--- src/rtl/uart_pkg.sv ---
// Shared UART definitions: controller states, prescale decode and parity helper.
// Used by both the transmitter and the receiver so their frame handling stays identical.
package uart_pkg;

    localparam int unsigned PrescaleW = 6;

    typedef enum logic [2:0] {
        ST_IDLE   = 3'd0,
        ST_START  = 3'd1,
        ST_DATA   = 3'd2,
        ST_PARITY = 3'd3,
        ST_STOP   = 3'd4
    } uart_state_e;

    // Only 1, 8, 16 and 32 cycles per bit are meaningful; anything else runs at 32.
    function automatic logic [PrescaleW-1:0] prescale_decode(input logic [PrescaleW-1:0] prescale);
        logic [PrescaleW-1:0] n;
        case (prescale)
            6'd1:    n = 6'd1;
            6'd8:    n = 6'd8;
            6'd16:   n = 6'd16;
            default: n = 6'd32;
        endcase
        return n;
    endfunction

    // Zero-extended data leaves the reduction unchanged, so any word up to 32 bits fits.
    function automatic logic calc_parity(input logic [31:0] data, input logic par_typ);
        return par_typ ? ~^data : ^data;
    endfunction

endpackage

--- src/rtl/uart_tx_bit_timer.sv ---
// Per-bit cycle counter: counts 0..n-1 while enabled and flags the last cycle of each bit.
// Wraps to 0 at every bit end, so each new state starts on a fresh count.
module uart_tx_bit_timer
    import uart_pkg::*;
(
    input  logic                 clk,
    input  logic                 rst_n,
    input  logic                 enable,
    input  logic [PrescaleW-1:0] n,
    output logic                 bit_end_c
);

    logic [PrescaleW-1:0] cnt_q;
    logic [PrescaleW-1:0] cnt_d;

    always_comb begin
        bit_end_c = enable && (cnt_q == (n - PrescaleW'(1)));
        cnt_d     = cnt_q + PrescaleW'(1);
        if (!enable || bit_end_c) begin
            cnt_d = '0;
        end
    end

    always_ff @(posedge clk) begin
        if (!rst_n) begin
            cnt_q <= '0;
        end else begin
            cnt_q <= cnt_d;
        end
    end

endmodule

--- src/rtl/uart_tx.sv ---
// UART transmitter: serialises P_DATA as start / data (LSB first) / optional parity / stop.
// Busy drops in the last stop cycle so a held DATA_VALID starts the next frame with no gap.
module uart_tx
    import uart_pkg::*;
#(
    parameter int unsigned Width = 8
) (
    input  logic                 CLK,
    input  logic                 RST,
    input  logic [Width-1:0]     P_DATA,
    input  logic                 DATA_VALID,
    input  logic                 PAR_EN,
    input  logic                 PAR_TYP,
    input  logic [PrescaleW-1:0] Prescale,
    output logic                 TX_OUT,
    output logic                 Busy
);

    localparam int unsigned BitCntW = (Width > 1) ? $clog2(Width) : 1;

    uart_state_e          state_q, state_d;
    logic [Width-1:0]     shift_q, shift_d;
    logic [BitCntW-1:0]   bit_cnt_q, bit_cnt_d;
    logic                 par_en_q, par_en_d;
    logic                 par_bit_q, par_bit_d;
    logic [PrescaleW-1:0] n_q, n_d;
    logic                 tx_q, tx_d;
    logic                 timer_en_c;
    logic                 bit_end_c;
    logic                 accept_c;
    logic                 last_bit_c;

    assign timer_en_c = (state_q != ST_IDLE);

    uart_tx_bit_timer u_bit_timer (
        .clk       (CLK),
        .rst_n     (RST),
        .enable    (timer_en_c),
        .n         (n_q),
        .bit_end_c (bit_end_c)
    );

    // Busy depends only on registered state and timer, never on an input.
    assign Busy       = (state_q != ST_IDLE) && !((state_q == ST_STOP) && bit_end_c);
    assign accept_c   = DATA_VALID && !Busy;
    assign last_bit_c = (bit_cnt_q == BitCntW'(Width - 1));
    assign TX_OUT     = tx_q;

    always_ff @(posedge CLK) begin
        if (!RST) begin
            state_q   <= ST_IDLE;
            shift_q   <= '0;
            bit_cnt_q <= '0;
            par_en_q  <= 1'b0;
            par_bit_q <= 1'b0;
            n_q       <= 6'd32;
            tx_q      <= 1'b1;
        end else begin
            state_q   <= state_d;
            shift_q   <= shift_d;
            bit_cnt_q <= bit_cnt_d;
            par_en_q  <= par_en_d;
            par_bit_q <= par_bit_d;
            n_q       <= n_d;
            tx_q      <= tx_d;
        end
    end

    always_comb begin
        state_d = state_q;
        case (state_q)
            ST_IDLE:   if (accept_c) state_d = ST_START;
            ST_START:  if (bit_end_c) state_d = ST_DATA;
            ST_DATA:   if (bit_end_c && last_bit_c) state_d = par_en_q ? ST_PARITY : ST_STOP;
            ST_PARITY: if (bit_end_c) state_d = ST_STOP;
            ST_STOP:   if (bit_end_c) state_d = accept_c ? ST_START : ST_IDLE;
            default:   state_d = ST_IDLE;
        endcase
    end

    // Frame configuration is frozen at acceptance; the line level follows the next state.
    always_comb begin
        shift_d   = shift_q;
        bit_cnt_d = bit_cnt_q;
        par_en_d  = par_en_q;
        par_bit_d = par_bit_q;
        n_d       = n_q;
        tx_d      = 1'b1;
        if (accept_c) begin
            shift_d   = P_DATA;
            bit_cnt_d = '0;
            par_en_d  = PAR_EN;
            par_bit_d = calc_parity(32'(P_DATA), PAR_TYP);
            n_d       = prescale_decode(Prescale);
        end else if ((state_q == ST_DATA) && bit_end_c) begin
            shift_d   = shift_q >> 1;
            bit_cnt_d = last_bit_c ? '0 : bit_cnt_q + BitCntW'(1);
        end
        case (state_d)
            ST_START:  tx_d = 1'b0;
            ST_DATA:   tx_d = shift_d[0];
            ST_PARITY: tx_d = par_bit_d;
            default:   tx_d = 1'b1;
        endcase
    end

endmodule
--- config.mk ---
export PLATFORM = ihp-sg13g2
export DESIGN_NAME = uart_tx
export DESIGN_NICKNAME = d
export VERILOG_FILES = /design/src/rtl/uart_pkg.sv /design/src/rtl/uart_tx_bit_timer.sv /design/src/rtl/uart_tx.sv
export SDC_FILE = /design/constraint.sdc
export NUM_CORES = 1
export LEC_CHECK = 0
export BUFFER_PORTS_ARGS = -buffer_cell sg13g2_buf_2
export CAP_MARGIN = 20
export CORE_MARGIN = 30
export CORE_UTILIZATION = 50
export CTS_BUF_LIST = sg13g2_buf_4 sg13g2_buf_8
export DETAILED_ROUTE_END_ITERATION = 7
export PLACE_DENSITY = 0.72
export SLEW_MARGIN = 20
export SYNTH_ARGS = -nofsm -noshare
export SYNTH_HDL_FRONTEND = slang
export SYNTH_SLANG_ARGS = --single-unit
--- constraint.sdc ---
create_clock -name CLK -period 2.55 [get_ports CLK]
set_input_delay 0.3825 -clock CLK [delete_from_list [all_inputs] [get_ports CLK]]
set_output_delay 0.3825 -clock CLK [all_outputs]
set_load 0.05 [all_outputs]
# ---- Word level (Yosys, flattened, before mapping)
# Cells that the tools add are included.
dict set report word_totals {
  ff_bits 29
  latchBits 0
  ram_bits 0
  mem_bits_ro 0
  inputBits 19
  out_inout_bits 2
  elab_cells 57
  n_memories 0
}
dict set report classes {
  n_addsub 3
  mul 0
  n_div 0
  magnitude_cmp 0
  eq_ne 12
  shifts 0
  mux 15
  bitwise_logic 1
  reduce_logical 17
}
# op count
set ops {}
lappend ops {{$reduce_xnor A32 Y1} 1}
lappend ops {{$reduce_xor A32 Y1} 1}
lappend ops {{$mux W3} 7}
lappend ops {{$pmux W6 S3} 1}
lappend ops {{$mux W8} 2}
lappend ops {{$pmux W3 S5} 1}
lappend ops {{$eq A3 B2 Y1 const B} 4}
lappend ops {{$add A6 B1 Y6 const B} 1}
lappend ops {{$eq A3 B1 Y1 const B} 2}
lappend ops {{$eq A3 B3 Y1 const B} 2}
lappend ops {{$eq A6 B1 Y1 const B} 1}
lappend ops {{$eq A6 B4 Y1 const B} 1}
lappend ops {{$eq A6 B5 Y1 const B} 1}
lappend ops {{$eq A6 B6 Y1} 1}
lappend ops {{$logic_and A1 B1 Y1} 6}
lappend ops {{$sub A6 B1 Y6 const B} 1}
lappend ops {{$reduce_or A2 Y1} 2}
lappend ops {{$add A3 B1 Y3 const B} 1}
lappend ops {{$logic_not A1 Y1} 3}
lappend ops {{$logic_not A3 Y1} 1}
lappend ops {{$mux W1} 3}
lappend ops {{$pmux W1 S3} 1}
lappend ops {{$reduce_bool A3 Y1} 1}
lappend ops {{$reduce_bool A2 Y1} 1}
lappend ops {{other kinds (2)} 2}

# ---- Longest topological paths before layout
# Gate-level depths: netlist of run 1.
dict set report logic_depth {
  ltp_word 13
  depth_mapped 9
  mapped_depth_nobuf 7
}

# ---- Hierarchy
# A second synthesis of run 1 with hierarchy kept.
dict set report unflattened {
  hier_cells 181
  hier_area_um2 2910.0
}
# mod n_inst cells_each area_each_um2 seq_area_each_um2
set by_module_without_submodules {}
lappend by_module_without_submodules {uart_tx 1 135 2173.3 1028.8}
lappend by_module_without_submodules {uart_tx_bit_timer 1 46 736.6 293.9}

# ---- Worst setup path after synthesis of run 1
# OpenSTA, ideal clock, no wires.
dict set report synth_timing {
  path_type {reg-to-output}
  from {reg u_bit_timer.cnt_q[5]}
  to {out Busy}
  t_arrival_ns 0.991
  t_required_ns 2.168
  path_slack_ns 1.176
  stages_incl_launch_ff 6
  n_path_buf 0
  path_cell_list {dfrbpq_1 > xor2_1 > mux2_1 > a21o_2 > a21oi_2 > nand2b_1}
}
dict set report synth_via {
  elab_chain_len 5
}
# element line
set synth_lines {}
lappend synth_lines {{start, declared} uart_tx_bit_timer.sv:13} ;# logic [PrescaleW-1:0] cnt_q;
lappend synth_lines {{start signal, assigned} uart_tx_bit_timer.sv:28} ;# cnt_q <= cnt_d;
lappend synth_lines {{$eq A6 B6 Y1} uart_tx_bit_timer.sv:17} ;# bit_end_c = enable && (cnt_q == (n - PrescaleW'(1)));
lappend synth_lines {{$logic_and A1 B1 Y1} uart_tx_bit_timer.sv:17}
lappend synth_lines {{$logic_and A1 B1 Y1} uart_tx.sv:44} ;# assign Busy = (state_q != ST_IDLE) && !((state_q == ST_STOP) && bit_end_c);
lappend synth_lines {{$logic_not A1 Y1} uart_tx.sv:44}
lappend synth_lines {{$logic_and A1 B1 Y1} uart_tx.sv:44}
lappend synth_lines {{end, declared} uart_tx.sv:16} ;# output logic Busy
# Every way passes these cells.

# ---- Worst setup path in the final report of run 1
# Ends and elaborated chain as after synthesis.

==> impl_metrics.py, run 1 <==
metrics = {
    "logic_synthesis": {
        "seq_area_frac_synth_pct": 46.6,
        "yosysWarnings": 1,
        "synth_area_leader_cell": "dfrbpq_1",
        "syn_avg_cell_area_um2": 16.1,
        "syn-cell-area_mm2": 0.00284,
        "synth_top_area_share_pct": 46.6,
        "yosys-top-cells-area": "dfrbpq_1 47%, xnor2_1 6.6%, nor2_1 5.6%, a21oi_1 4.8%, nand3_1 4.8%",
        "ys_ff_latch": 27,
        "yosysUniqueCellTypes": 31,
        "syn-instance-count": 176,
    },
    "floorplan": {
        "die-height_um": 135,
        "start_util_pct": 52.8,
        "coreArea_mm2": 0.00538,
        "die_w_um": 135,
        "rows": 19,
        "tap_cells": 0,
        "dieArea_mm2": 0.0183,
        "io_pins": 21,
    },
    "sta": {
        "finalHoldViolations": 0,
        "holdWs_ps": 311,
        "slew_viol_final": 0,
        "min_period_ps": 1680,
        "finalSetupTns_ps": 0,
        "rsz0062_at_grt": "no",
        "finalWorstSetupSlack_ps": 869,
        "tightest_slew_ps": 271,
        "fin_skew_ps": 4.53,
        "timing.slew.headroom_pct": 89.2,
        "max_freq_mhz": 595,
        "fanout_violations": 0,
        "finalSetupViolations": 0,
        "post-route-period-util_pct": 65.9,
    },
    "power_and_ir_drop": {
        "ir_worst_vdd_mv": 4.09,
        "p_sw_uw": 140,
        "power_density_mw_per_mm2": 259,
        "power_leakage_nw": 145,
        "p_sw_share_pct": 16.8,
        "power_frac_clock_pct": 19.7,
        "power_frac_seq_pct": 71.2,
        "combPwrFrac_pct": 9.1,
        "p_total_uw": 832,
        "power.internal_uw": 692,
    },
    "route": {
        "vias": 1272,
        "drt-metal2-wl_um": 2570,
        "wl_um": 4890,
        "drtIter0Drc": 43,
        "drc": 0,
        "ant_nets": 0,
        "viasPerCell": 5.60,
        "metal3_length_um": 2220,
        "drt-wirelength-per-cell_um": 21.6,
        "drtPass1Iterations": 4,
        "wl_metal4_um": 105,
    },
    "clock_tree": {
        "cts.sinks": 27,
        "cts_hold_buf": 0,
        "cts_root_buf": "buf_4",
        "clock_path_buffers": 2,
        "clk_pin_slew_ps": 50,
        "cts_tree": "built",
        "htreeDepth": 2,
        "cts_resized": 0,
        "clk_latency_ps": 200,
        "cts_buffers": 5,
        "postCtsSetupBuffers": 0,
    },
    "worst_setup_path": {
        "crit_required_ps": 2170,
        "end_kind": "output pin",
        "cp_num_buf_inv": 1,
        "cp.arrival_ps": 1300,
        "path_delay_family": "compound AO/OA/AOI/OAI gates",
        "r2r_setup_slack_ps": 970,
        "worstSetupStartpoint": "u_bit_timer.cnt_q[5]$_SDFF_PP0_",
        "start_kind": "register",
        "timing.rr.start": "u_bit_timer.cnt_q[5]$_SDFF_PP0_",
        "worstPathCellList": "xor2_1 > mux2_1 > a21o_2 > a21oi_2 > nand2b_1 > buf_2",
        "r2r-end": "shift_q[2]$_SDFFE_PN0P_",
        "worstSetupEndpoint": "Busy",
        "cp_slowest_cell": "dfrbpq_1",
        "critPathKind": "register to output pin",
        "cp_max_fo": 6,
        "path_depth": 6,
        "max_stage_delay_ps": 210,
        "worstRegToRegCells": 8,
    },
    "place": {
        "gp_congestion": 0.503,
        "dp.cells": 221,
        "post-place-ws_ps": 979,
        "placed_cell_area_mm2": 0.00313,
        "numPortBuffers": 20,
        "hpwl_um": 3910,
    },
    "global_routing": {
        "busiest_layer": "Metal2",
        "grt_pass1_vias": 1307,
        "grt.overflow.total": 0,
        "grtUsagemetal4_pct": 0,
        "grtUsageTotal_pct": 3.81,
        "grt_max_degree": 9,
        "grtUsagemetal3_pct": 6.42,
        "grtUsagemetal2_pct": 9.10,
        "antenna_found_initial": 0,
        "grt_pass1_wl_um": 7760,
    },
    "cells_and_area": {
        "fin_util_pct": 59.7,
        "area_delta_synth_final_pct": 13.0,
        "antenna_cells": 0,
        "multiInputGateArea_mm2": 0.00135,
        "drive_above_1_share_pct": 12.8,
        "num-nets-final": 247,
        "fin_cells": 227,
        "postLayoutCellArea_mm2": 0.00321,
        "seq_area_mm2": 0.00132,
        "n_fill_cell": 307,
    },
    "run": {
        "cap_violations": 0,
    },
    "status": {
        "run_status": "completed",
    },
    "min_path": {
        "min_path_type": "register to register",
    },
}
## synth_stat cells (all sizes together)
| cell type | n |
|---|---|
| nor2b | 7 |
| tiehi | 1 |
| dfrbpq | 27 |
| xor2 | 5 |
| or2 | 1 |
| inv | 10 |
| nand2b | 3 |
| nor4 | 1 |
| nand3 | 15 |
| o21ai | 5 |
| a21o | 3 |
| nor2 | 23 |
| nand4 | 1 |
| a21oi | 16 |
| nor3 | 7 |
| a22oi | 8 |
| and3 | 1 |
| nand2 | 13 |
| mux2 | 5 |
| buf | 5 |
| nand3b | 3 |
| a221oi | 1 |
| and2 | 2 |
| xnor2 | 13 |
## metal layers
metal | vias up | share of wire, %
Metal1 | 696 | -
Metal2 | 547 | 53
Metal3 | 29 | 45
Metal4 | 0 | 2.1
Metal5 | - | 0
## worst reg2reg max path: cells and delay by family, from the launching register on
kind | cells | stage delay [ps]
AND/OR/NAND/NOR | 2 | 300
AO/OA/AOI/OAI | 3 | 410
multiplexers | 1 | 180
buffers and inverters | 1 | 210
XOR/XNOR | 1 | 140
flip-flops | 1 | 210
## power groups by stage
stage	registers [mW]	logic (mW)	clock network, mW
after floorplan	0.600	0.0562	0
after global placement	0.599	0.0729	0
after detailed placement	0.600	0.0743	0
after CTS	0.592	0.0748	0.170
after global routing	0.592	0.0842	0.185
final	0.592	0.0758	0.164
## cell type report
class | count | area share [%]
inverters | 10 | 1.70
clock inverters | 1 | 0.170
flip-flops and latches | 27 | 41.2
tie cells | 27 | 6.11
clock buffers | 5 | 2.26
repair buffers | 24 | 6.56
multi-input cells | 133 | 42.0
## flip-flops by register name (all words and copies together) (netlist names)
name               flops
state_q                3
TX_OUT                 1
par_en_q               1
bit_cnt_q              3
u_bit_timer.cnt_q      6
shift_q                8
n_q                    4
par_bit_q              1
## how the worst min path moves through the flow
stage	from	end	slack, ps	depth (start not counted)
floorplan	par_bit_q$_SDFF_PN0_	par_bit_q$_SDFF_PN0_	280	2
global placement	par_bit_q$_SDFF_PN0_	par_bit_q$_SDFF_PN0_	290	2
detailed placement	shift_q[1]$_SDFFE_PN0P_	shift_q[1]$_SDFFE_PN0P_	300	2
CTS	shift_q[6]$_SDFFE_PN0P_	shift_q[6]$_SDFFE_PN0P_	320	2
global route	shift_q[5]$_SDFFE_PN0P_	shift_q[5]$_SDFFE_PN0P_	330	2
finish	shift_q[4]$_SDFFE_PN0P_	shift_q[4]$_SDFFE_PN0P_	310	2
## cell families after synthesis
kind of cell	Yosys count	synth area share [%]
buf+inv	15	5.75
flops	27	46.6
compound gates	33	11.9
xor+xnor	18	9.20
simple gates	77	23.2
mux	5	3.19
other cells	1	0.255
## cells in the final DEF (no fill, tap or decap), drive strengths merged
master  netlist  routed
nand2        13      13
nand2b        3       3
nor3          7       7
o21ai         5       5
nand3        15      15
a221oi        1       1
or2           1       1
tiehi         1      27
xor2          5       5
nor4          1       1
buf           5      29
xnor2        13      13
a21o          3       3
mux2          5       5
nor2         23      23
and2          2       2
and3          1       1
dfrbpq       27      27
a21oi        16      16
nor2b         7       7
nand4         1       1
a22oi         8       8
nand3b        3       3
inv          10      11
No activity file was read; power rests on OpenSTA's default activity.
==> run 2, diff against run 1 <==
- ABC_AREA: default -> 1
- PLACE_DENSITY: 0.72 -> 0.74
- clock period: 2.55 -> 1.4 ns (I/O delays scaled with it)
==> run 2 against run 1 <==
Against the previous run:
- clock skew down 1.6 ps
- flip-flop and latch count is the same
- clock power is 78% higher
- sequential power increased by 86%
- via count up 13%
- synthesized area is 2.0% higher
- wire length grew 1.5%
- total power up 95%
- critical path depth grew 4
- register-to-register slack got worse by 930 ps
- hold slack worse by 88 ps
- worst setup slack got worse by 840 ps
==> impl_metrics.py, run 2 <==
metrics = {
    "status": {
        "run_status": "completed",
    },
    "min_path": {
        "min_path_type": "primary input to register",
    },
    "logic_synthesis": {
        "seq_area_frac_synth_pct": 45.7,
        "ys_ff_latch": 27,
        "synth-simple-area-share_pct": 30.3,
        "syn-cell-area_mm2": 0.00290,
        "synth-compound-area-share_pct": 9.63,
        "synth_most_common_cell": "nand2_1",
        "ys.flop_type": "dfrbpq_1",
        "synth_xor_area_share_pct": 7.01,
        "yosys-top-cells-area": "dfrbpq_1 46%, nand2_1 8.8%, nor2_1 6.5%, xnor2_1 6.0%, nand3_1 5.3%",
        "synth_area_leader_cell": "dfrbpq_1",
        "yosys-top-cells-count": "35 x nand2_1, 27 x dfrbpq_1, 26 x nor2_1",
        "syn_avg_cell_area_um2": 13.9,
        "synth_top_area_share_pct": 45.7,
        "yosysUniqueCellTypes": 25,
        "syn-instance-count": 208,
        "synthMuxAreaShare_pct": 0,
        "synth_comb_area_leader": "simple AND/OR/NAND/NOR gates",
        "yosysWarnings": 1,
    },
    "sta": {
        "fanout_violations": 0,
        "finalWorstSetupSlack_ps": 31.4,
        "timing.slew.headroom_pct": 89.2,
        "finalSetupTns_ps": 0,
        "max_freq_mhz": 731,
        "holdWs_ps": 222,
        "fin_skew_ps": 2.98,
        "min_period_ps": 1370,
        "rsz0062_at_grt": "yes",
        "slew_viol_final": 0,
        "finalSetupViolations": 0,
        "finalHoldViolations": 0,
        "post-route-period-util_pct": 97.8,
        "tightest_slew_ps": 272,
    },
    "clock_tree": {
        "cts_hold_buf": 0,
        "clk_latency_ps": 190,
        "clk_pin_slew_ps": 50,
        "htreeDepth": 2,
        "cts.sinks": 27,
        "cts_root_buf": "buf_4",
        "cts_tree": "built",
        "clock_path_buffers": 2,
        "cts_buffers": 5,
    },
    "place": {
        "hpwl_um": 3920,
        "numPortBuffers": 20,
        "gp_congestion": 0.523,
        "dp.cells": 261,
        "post-place-ws_ps": 13.7,
    },
    "worst_setup_path": {
        "start_kind": "register",
        "max_stage_delay_ps": 220,
        "end_kind": "output pin",
        "worstRegToRegCells": 15,
        "cp_max_fo": 5,
        "critPathMostFrequentCell": "nand2_2",
        "worstSetupStartpoint": "n_q[3]$_SDFFE_PN0P_",
        "worstSetupEndpoint": "Busy",
        "crit_required_ps": 1190,
        "worstPathCellList": "nor2_2 > nand2_2 > nand2_2 > nand2_2 > nor2_2 > nand3_1 > buf_2 > a21oi_2 > inv_2 > buf_8",
        "timing.rr.start": "n_q[3]$_SDFFE_PN0P_",
        "r2r_setup_slack_ps": 40,
        "r2r-end": "TX_OUT$_SDFF_PN1_",
        "cp_slowest_cell": "dfrbpq_2",
        "critPathKind": "register to output pin",
        "cp.arrival_ps": 1160,
    },
    "global_routing": {
        "grt_pass1_vias": 1493,
        "grt.overflow.total": 0,
        "antenna_found_initial": 0,
        "grt_pass1_wl_um": 7980,
        "grt_max_degree": 9,
        "grtUsageTotal_pct": 3.78,
    },
    "cells_and_area": {
        "final_cell_mix": "32 x nand2_1, 27 x tiehi, 25 x nor2_1, 24 x dfrbpq_1, 23 x inv_1",
        "fin_cells": 276,
        "antenna_cells": 0,
        "largestRegisters": "shift_q (8), u_bit_timer.cnt_q (6), n_q (4)",
        "drive_above_1_share_pct": 21.4,
        "area_delta_synth_final_pct": 22.9,
        "num-nets-final": 296,
        "regMostFlops": "shift_q",
        "final_common_cell": "nand2_1",
        "largest_reg_flops": 8,
    },
    "floorplan": {
        "coreArea_mm2": 0.00573,
        "die-height_um": 136,
        "tap_cells": 0,
        "dieArea_mm2": 0.0185,
        "io_pins": 21,
        "die_w_um": 136,
        "start_util_pct": 50.5,
        "rows": 20,
    },
    "power_and_ir_drop": {
        "ir_worst_vdd_mv": 6.38,
        "power_density_mw_per_mm2": 456,
        "p_total_mw": 1.62,
        "power_leakage_nw": 150,
    },
    "route": {
        "drtPass1Iterations": 4,
        "wl_um": 4970,
        "vias": 1438,
        "ant_nets": 0,
        "viasPerCell": 5.21,
        "drtIter0Drc": 51,
        "drt-wirelength-per-cell_um": 18.0,
        "drc": 0,
    },
    "run": {
        "cap_violations": 0,
    },
}
-- run 2: layout make-up --
type	instances	area [um2]
clock inverter	1	5.44
tie	27	196
inverter	28	167
timing repair buffer	39	401
multi-input combinational	149	1390
sequential	27	1330
clock buffer	5	72.6
fill	320	2170
-- run 2: kinds of logic after synthesis --
logic type,Yosys count
simple gates,106
buf+inv,31
compound gates,29
flops,27
xor+xnor,14
other cells,1
-- run 2: worst min path at each step --
stage,start,to,slack [ps],depth (start not counted)
2_1_floorplan,u_bit_timer.cnt_q[0]$_SDFF_PP0_,u_bit_timer.cnt_q[0]$_SDFF_PP0_,270,1
3_3_place_gp,u_bit_timer.cnt_q[0]$_SDFF_PP0_,u_bit_timer.cnt_q[0]$_SDFF_PP0_,290,1
6_report,RST,par_en_q$_SDFFE_PN0P_,220,3
5_1_grt,P_DATA[7],shift_q[7]$_SDFFE_PN0P_,230,3
4_1_cts,RST,par_en_q$_SDFFE_PN0P_,210,3
3_5_place_dp,u_bit_timer.cnt_q[0]$_SDFF_PP0_,u_bit_timer.cnt_q[0]$_SDFF_PP0_,290,1
-- run 2: metrics by stage --
| step | utilization (%) | cell area (um2) |
|---|---|---|
| 3_5_place_dp | 57.8 | 3320 |
| 2_1_floorplan | - | 3090 |
| 4_1_cts | 59.7 | 3430 |
| 6_report | 62.1 | 3560 |
| 5_1_grt | 62.1 | 3560 |
| 3_3_place_gp | 57.8 | 3320 |
-- run 2: timing repair --
action | 4_1_cts | 5_1_grt
hold endpoints to repair | 0 | 0
cloned | 0 | 0
setup endpoints to repair | 1 | 24
gates resized for setup | 5 | 15
setup buffers | 2 | 7
pin swaps | 0 | 6
-- run 2: layer usage --
metal	wire, um	GRT usage (%)	vias to the layer above	share of wire, %
Metal1	-	-	804	-
Metal2	2570	8.98	611	52
Metal3	2270	6.43	23	46
Metal4	132	0	0	2.7
Metal5	0	0	-	0
-- run 2: critical path, delay by kind of cell, from the launching register on --
| kind | cells | cell delay, ps |
|---|---|---|
| compound gates | 1 | 100 |
| buf+inv | 3 | 240 |
| flops | 1 | 220 |
| simple gates | 6 | 410 |
-- run 2: where the power goes --
group / internal (mW) / total [mW] / switching [mW]
logic: 0.105 / 0.234 / 0.130
clock network: 0.134 / 0.292 / 0.157
registers: 1.08 / 1.10 / 0.0152
